<file path="src/rtl/keypad_entry.sv">
// Scans a 4x4 active-low hex keypad, debounces presses and releases, and shifts
// each accepted hex digit into a 32-bit entry register (newest digit in [3:0]).
module keypad_entry #(
  parameter int SCAN_DIV = 50000,
  parameter int DEBOUNCE = 4
) (
  input  logic        clk,
  input  logic        rst,
  input  logic [3:0]  row,
  input  logic        clr,
  output logic [3:0]  col,
  output logic        key_valid,
  output logic [3:0]  key_code,
  output logic [31:0] entry,
  output logic [3:0]  digits
);

  localparam int DIV_W = (SCAN_DIV > 1) ? $clog2(SCAN_DIV) : 1;
  localparam int CNT_W = $clog2(DEBOUNCE + 1);
  localparam logic [DIV_W-1:0] DIV_LAST = DIV_W'(SCAN_DIV - 1);
  localparam logic [CNT_W-1:0] CNT_DONE = CNT_W'(DEBOUNCE);

  typedef enum logic [1:0] {
    ST_SCAN,
    ST_DEBOUNCE,
    ST_HELD
  } state_t;

  state_t           state_reg, state_next;
  logic [DIV_W-1:0] div_reg;
  logic [3:0]       col_reg, col_next;
  logic [CNT_W-1:0] cnt_reg, cnt_next, cnt_inc;
  logic [1:0]       row_idx_reg, row_idx_next;
  logic [3:0]       pend_code_reg, pend_code_next;
  logic             key_valid_reg, key_valid_next;
  logic [3:0]       key_code_reg, key_code_next;
  logic [31:0]      entry_reg, entry_next;
  logic [3:0]       digits_reg, digits_next;

  logic       tick;
  logic       pressed;
  logic       accept;
  logic [1:0] row_idx_cur;
  logic [1:0] col_idx_cur;
  logic [3:0] col_rot;

  assign tick    = (div_reg == DIV_LAST);
  assign pressed = (row != 4'hF);
  assign col_rot = {col_reg[2:0], col_reg[3]};
  assign cnt_inc = cnt_reg + CNT_W'(1);

  // Several closed rows resolve to the lowest index.
  always_comb begin
    row_idx_cur = 2'd0;
    for (int i = 3; i >= 0; i--) begin
      if (!row[i]) row_idx_cur = 2'(i);
    end
    col_idx_cur = 2'd0;
    for (int i = 0; i < 4; i++) begin
      if (!col_reg[i]) col_idx_cur = 2'(i);
    end
  end

  // Scan / debounce FSM; every decision is taken on a tick only.
  always_comb begin
    state_next     = state_reg;
    col_next       = col_reg;
    cnt_next       = cnt_reg;
    row_idx_next   = row_idx_reg;
    pend_code_next = pend_code_reg;
    accept         = 1'b0;
    if (tick) begin
      case (state_reg)
        ST_SCAN: begin
          if (pressed) begin
            row_idx_next   = row_idx_cur;
            pend_code_next = {row_idx_cur, col_idx_cur};
            if (DEBOUNCE == 1) begin
              accept     = 1'b1;
              cnt_next   = '0;
              state_next = ST_HELD;
            end else begin
              cnt_next   = CNT_W'(1);
              state_next = ST_DEBOUNCE;
            end
          end else begin
            col_next = col_rot;
          end
        end
        ST_DEBOUNCE: begin
          if (pressed && (row_idx_cur == row_idx_reg)) begin
            if (cnt_inc == CNT_DONE) begin
              accept     = 1'b1;
              cnt_next   = '0;
              state_next = ST_HELD;
            end else begin
              cnt_next = cnt_inc;
            end
          end else begin
            cnt_next   = '0;
            col_next   = col_rot;
            state_next = ST_SCAN;
          end
        end
        ST_HELD: begin
          if (!pressed) begin
            if (cnt_inc == CNT_DONE) begin
              cnt_next   = '0;
              col_next   = col_rot;
              state_next = ST_SCAN;
            end else begin
              cnt_next = cnt_inc;
            end
          end else begin
            cnt_next = '0;
          end
        end
        default: begin
          state_next = ST_SCAN;
          cnt_next   = '0;
        end
      endcase
    end
  end

  // clr overrides the shift but leaves the key pulse and code untouched.
  always_comb begin
    key_valid_next = accept;
    key_code_next  = key_code_reg;
    entry_next     = entry_reg;
    digits_next    = digits_reg;
    if (accept) begin
      key_code_next = pend_code_next;
      entry_next    = {entry_reg[27:0], pend_code_next};
      digits_next   = (digits_reg == 4'd8) ? 4'd8 : digits_reg + 4'd1;
    end
    if (clr) begin
      entry_next  = 32'd0;
      digits_next = 4'd0;
    end
  end

  always_ff @(posedge clk) begin
    if (rst) begin
      state_reg     <= ST_SCAN;
      div_reg       <= '0;
      col_reg       <= 4'b1110;
      cnt_reg       <= '0;
      row_idx_reg   <= 2'd0;
      pend_code_reg <= 4'd0;
      key_valid_reg <= 1'b0;
      key_code_reg  <= 4'd0;
      entry_reg     <= 32'd0;
      digits_reg    <= 4'd0;
    end else begin
      state_reg     <= state_next;
      div_reg       <= tick ? '0 : div_reg + DIV_W'(1);
      col_reg       <= col_next;
      cnt_reg       <= cnt_next;
      row_idx_reg   <= row_idx_next;
      pend_code_reg <= pend_code_next;
      key_valid_reg <= key_valid_next;
      key_code_reg  <= key_code_next;
      entry_reg     <= entry_next;
      digits_reg    <= digits_next;
    end
  end

  assign col       = col_reg;
  assign key_valid = key_valid_reg;
  assign key_code  = key_code_reg;
  assign entry     = entry_reg;
  assign digits    = digits_reg;

endmodule

</file>
<file path="config.mk">
export PLATFORM = ihp-sg13g2
export DESIGN_NAME = keypad_entry
export DESIGN_NICKNAME = d
export VERILOG_FILES = /design/src/rtl/keypad_entry.sv
export SDC_FILE = /design/constraint.sdc
export NUM_CORES = 1
export LEC_CHECK = 0
export ABC_AREA = 1
export BUFFER_PORTS_ARGS = -buffer_cell sg13g2_buf_4
export CORE_ASPECT_RATIO = 1.1
export CORE_MARGIN = 24
export CORE_UTILIZATION = 61
export CTS_CLUSTER_SIZE = 4
export DETAILED_ROUTE_END_ITERATION = 8
export PLACE_DENSITY_LB_ADDON = 0.3
export SETUP_SLACK_MARGIN = 0.5
export SYNTH_ARGS = -nofsm -noshare
export SYNTH_HDL_FRONTEND = slang
export SYNTH_SLANG_ARGS = --single-unit
</file>
<file path="constraint.sdc">
create_clock -name clk -period 2.55 [get_ports clk]
set_input_delay 0.3825 -clock clk [delete_from_list [all_inputs] [get_ports clk]]
set_output_delay 0.3825 -clock clk [all_outputs]
set_load 0.01 [all_outputs]
</file>
==> results of run 1 <==
## cells in the final DEF, fill, tap and decap left out
| master | n |
|---|---|
| nor3_1 | 46 |
| nor4_1 | 2 |
| xor2_1 | 1 |
| nor4_2 | 1 |
| mux2_1 | 1 |
| a21o_1 | 5 |
| nor2b_1 | 6 |
| xnor2_1 | 2 |
| and2_1 | 5 |
| a21oi_1 | 28 |
| o21ai_1 | 10 |
| dfrbpq_1 | 72 |
| nand3_1 | 7 |
| nand2_2 | 4 |
| nand2b_1 | 2 |
| nor2b_2 | 1 |
| buf_8 | 16 |
| buf_1 | 16 |
| nand3b_1 | 2 |
| nor2_1 | 89 |
| tiehi | 72 |
| inv_1 | 45 |
| nand2_1 | 30 |
| buf_4 | 52 |
| nor3_2 | 4 |
| nand4_1 | 6 |
| and3_1 | 1 |
| buf_2 | 1 |
## Yosys cell counts (6+ instances only)
master	n	area, um^2
nor3_1	46	417
nand2_1	30	218
a21oi_1	28	254
dfrbpq_1	72	3530
o21ai_1	10	90.7
nand4_1	6	65.3
nand3_1	7	63.5
nor2_1	89	646
buf_1	12	87.1
nor2b_1	6	54.4
inv_1	37	201
## worst max-delay path: stages, from the launching register on
cell and delay, ps:
dfrbpq_1 190, inv_1 70, nand4_1 110, nor4_1 140
nand3_1 260, nor3_2 190, buf_1 170, buf_1 160
buf_1 180, nor2_1 60, nor3_1 110
## metal layers
layer	GRT usage	up-vias	share of wire
Metal3	0.106	92	0.40
Metal4	0.00144	0	0.044
Metal5	0	-	0
Metal2	0.204	1283	0.56
Metal1	-	1508	-
## stage by stage
step                       util  area, um^2  worst slack (ps)
after floorplan               -        6560              1080
after global placement    0.787        7320               742
after detailed placement  0.787        7320               634
after CTS                 0.834        7750               802
after global routing      0.834        7750               560
final                     0.834        7750               759
## layout make-up
cell class,count,area (um^2),share of cell area
multi-input combinational,253,2200,0.284
clock buffer,17,392,0.0505
inverter,37,201,0.0260
clock inverter,8,43.5,0.00562
tie,72,523,0.0674
sequential,72,3530,0.455
timing repair buffer,68,865,0.112
## kinds of logic (layout without fill, tap and decap cells)
kind of cell | Yosys count | count (layout) | synth area share
simple gates | 206 | 206 | 0.286
flops | 72 | 72 | 0.584
buf+inv | 51 | 130 | 0.0508
compound gates | 43 | 43 | 0.0676
xor+xnor | 3 | 3 | 0.00721
other cells | 1 | 72 | 0.00120
mux | 1 | 1 | 0.00300
## final timing paths
path	start	to	slack, ps	cells past startpoint
max	div_reg[10]	entry[25]	760	10
min	rst	key_valid	210	2
max reg2reg	div_reg[10]	entry[25]	760	10
min reg2reg	div_reg[0]	div_reg[0]	280	1
## report_power, final
group / total [mW] / internal [mW] / switching, mW
Combinational: 0.0411 / 0.0104 / 0.0307
Sequential: 1.53 / 1.52 / 0.00143
Clock: 0.781 / 0.481 / 0.300
==> results.md, run 1 <==
- Startpoint types: register
- Vias per inst: 5.47
- Vias in the first global route: 2869
- Worst vdd ir: 3.09 mV
- Final WL: 11400 um
- FP Rows: 26
- PD cells: 303 nW/um^2
- RD Place Congestion: 0.484
- Height of the die: 152 um
- Synth unique cells: 26
- Crit. End Element: register
- Max-fanout violation count: 1
- Clk buf depth: 2
- Die area: 21800 um^2
- Metal3 WL: 4550 um
- Worst hold-check path type: in -> reg
- ANT nets after route: 0
- Ys flop type: dfrbpq_1
- Die X: 143 um
- Max reg flops: 32
- First-pass GRT wire length: 18400 um
- Critical path arrival: 1980 ps
- Grt ovf: 0
- Fmax: 0.558 GHz
- Clk root buf: buf_4
- Gates resized, CTS repair: 0
- All-Layer GR Usage: 0.0753
- Initial core utilization: 0.650
- Yosys Warn Count: 1
- Number of diodes: 0
- Metal2 WL: 6380 um
- Clk slew on worst S/H paths: 30 ps
- Worst-Skew Late Latency: 330 ps
- Crit Path Category: reg -> reg
- IO Pins: 52
- Status: complete, but fails checks
- Layout Cells excl Fill: 527
- Fillers: 346
- Synth Register Bits: 72
- RSZ-0062 raised after global routing: no
- CP max FO: 8
- Post-synthesis cell area: 6040 um^2
- Cells after Synth: 377
- Max-slew violations: 0
- Leak: 150 nW
- Metal4 Wirelength: 501 um
- Clock Sinks: 72
- Sequential area share after synthesis: 0.584
- PortBufs: 51
- N_taps: 0
- Least-Margin Pin Slew: 253 ps
- Hpwl dp: 8720 um
- Core area: 9290 um^2
- DR vias: 2883
- Pin count of the biggest net entering global routing: 17
- Area Growth Syn to Fin: 28.3%
- Crit share post-route: 0.702
- Worst slew margin: 0.899
- Final min period: 1790 ps
- Final #Nets: 528
- Smallest hold slack: 210 ps
- DR pass1 iterations: 4
- Overall power: 2.35 mW
- Final setup TNS: 0 ps
- Initial antenna violation count: 0
- Failing checks: fanout limit
- Post-CTS setup buffer count: 0
- Dpl cells: 502
- Avg Inst Size Synth: 16.0 um^2
- # DRC: 0
- CTS tree: done
- WL/cell: 21.7 um
- Max H-tree Level: 4
- Crit path required time: 2740 ps
- Share of cells above drive strength 1: 0.150
- Total of max-cap violations: 0
- Final Setup Violations: 0
- Final setup skew: 6.83 ps
- CTS buffer count: 17
- CTS Hold Buffers Added: 0
- Final Hold Viols: 0
- Starting DRC count in detailed routing: 222
Power figures use the tool's default switching activity.
==> run 2: changes to the inputs <==
Settings changed: CORE_UTILIZATION 61 to 51.
Clock period 2.55 ns to 1.5 ns, I/O delays scaled along.
==> results.md, run 2 (synthesis gave the netlist of run 1 again) <==
- Gate power share: 0.028
- CP max FO: 5
- Crit path required time: 1710 ps
- CTS Hold Buffers Added: 0
- Die X: 152 um
- Grt ovf: 0
- Max H-tree Level: 4
- Starting DRC count in detailed routing: 571
- Fmax: 0.584 GHz
- WL/cell: 29.9 um
- Metal3 WL: 6810 um
- Metal2 WL: 9810 um
- Failing checks: fanout limit, setup timing
- Final WL: 19500 um
- Total of max-cap violations: 0
- FP Rows: 29
- Final design utilization: 0.860
- CTS tree: done
- Height of the die: 162 um
- Max-fanout violation count: 1
- N_taps: 0
- Crit Path Category: reg -> reg
- PortBufs: 51
- Clk root buf: buf_4
- Final #Nets: 647
- Vias in the first global route: 3389
- Worst-Skew Late Latency: 340 ps
- ANT nets after route: 0
- Area after DPL: 7620 um^2
- Status: complete, but fails checks
- Register Area: 3540 um^2
- Final worst slack: -213 ps
- Critical Path, Cell by Cell: nand2_2 > nor3_2 > buf_2 > inv_4 > nor2_2 > buf_1 > nand4_1 > buf_1 > nor3_2 > nand3_1 > xnor2_1 > nor2_1
- Crit. End Element: register
- Startpoint types: register
- Initial core utilization: 0.532
- # DRC: 0
- Pin count of the biggest net entering global routing: 17
- Max-slew violations: 0
- Fillers: 312
- IO Pins: 52
- PD cells: 429 nW/um^2
- Clk slew on worst S/H paths: 40 ps
- Clk buf depth: 2
- Max reg flops: 32
- Final setup skew: 6.98 ps
- Worst slew margin: 0.904
- RD Place Congestion: 0.517
- Core area: 11400 um^2
- Vias per inst: 6.13
- Least-Margin Pin Slew: 240 ps
- Initial antenna violation count: 0
- Area Growth Syn to Fin: 61.8%
- Critical path arrival: 1920 ps
- Commonest non-fill, non-tap cell in the layout: buf_1
- Metal4 Wirelength: 2890 um
- Layout Cells excl Fill: 653
- Dpl cells: 518
- Most frequent cells in the layout: 97 x buf_1, 72 x tiehi, 65 x dfrbpq_1, 54 x buf_4, 45 x nor2_1
- Top routing layer in use: Metal5
- Multi-input logic area: 2750 um^2
- All-Layer GR Usage: 0.0807
- NetSw: 0.693 mW
- Int Pwr: 3.50 mW
- Sw Share: 0.165
- Final min period: 1710 ps
- Clock Sinks: 72
- Worst vdd ir: 4.43 mV
- Number of diodes: 0
- Overall power: 4.19 mW
- CP max-delay cell: nor3_2
- Hpwl dp: 8900 um
- Leak: 200 nW
- Share of cells above drive strength 1: 0.386
- Final Hold Viols: 0
- Proportion of power drawn by the clock network: 0.354
- Flop pwr share: 0.618
- DR vias: 4006
- DR pass1 iterations: 5
- First-pass GRT wire length: 22600 um
- Final instance area: 9780 um^2
- CTS buffer count: 17
- Crit share post-route: 1.14
- Final Setup Violations: 46
- Worst hold-check path type: in -> reg
- Slowest stage delay, CP: 200 ps
- Die area: 24600 um^2
- RSZ-0062 raised after global routing: yes
==> run 2: cell types whose count changed in the layout (fill, tap and decap cells not counted), moves of 15 or more <==
cell | previous run | this run
a21oi_1 | 28 | 9
a21oi_2 | 0 | 19
buf_1 | 16 | 97
buf_2 | 1 | 24
buf_8 | 16 | 31
nor2_1 | 89 | 45
nor2_2 | 0 | 44
nor3_1 | 46 | 13
nor3_2 | 4 | 37
==> run 2: routing by layer <==
metal	GRT usage	vias up
Metal3	0.109	364
Metal1	-	1764
Metal2	0.224	1874
Metal4	0.00576	4
Metal5	0	-
==> run 2: worst paths after layout <==
path,from,cells after the start,slack (ps),end
max reg2reg,div_reg[0],12,-210,digits[2]
max,div_reg[0],12,-210,digits[2]
min,rst,2,50,state_reg[1]
min reg2reg,cnt_reg[2],1,320,cnt_reg[2]
==> run 2: worst max-delay path, delay by kind of cell, from the launching register on <==
kind          cells  cell delay [ps]
xor+xnor          1              150
buf+inv           4              410
flops             1              190
simple gates      7              840
==> run 2: repair_timing <==
item / 4_1_cts / 5_1_grt
setup buffers: 71 / 32
pin swaps: 15 / 22
hold endpoints to repair: 0 / 0
endpoints found under the setup margin: 70 / 70
gates resized for setup: 79 / 70
==> run 2: through the flow <==
stage | setup WS, ps | setup TNS (ps) | hold slack [ps]
finish | -213 | -3670 | 53.4
global route | -358 | -8010 | 32.6
CTS | 130 | 0 | 52.9
detailed placement | -34.0 | -55.7 | 255
global placement | 39.1 | 0 | 256
floorplan | 173 | 0 | 245
==> run 2: final cells by class <==
cell class,count,area share
sequential,72,0.362
multi-input combinational,253,0.282
timing repair buffer,187,0.227
tie,72,0.0534
clock buffer,24,0.0453
inverter,37,0.0260
clock inverter,8,0.00445
==> run 2: power by group through the flow <==
stage,Clock (mW),Combinational (mW),Sequential [mW]
after CTS,1.43,0.0832,2.59
after detailed placement,0,0.0702,2.62
final,1.48,0.118,2.59
after floorplan,0,0.0499,2.62
after global routing,1.58,0.128,2.59
after global placement,0,0.0681,2.62
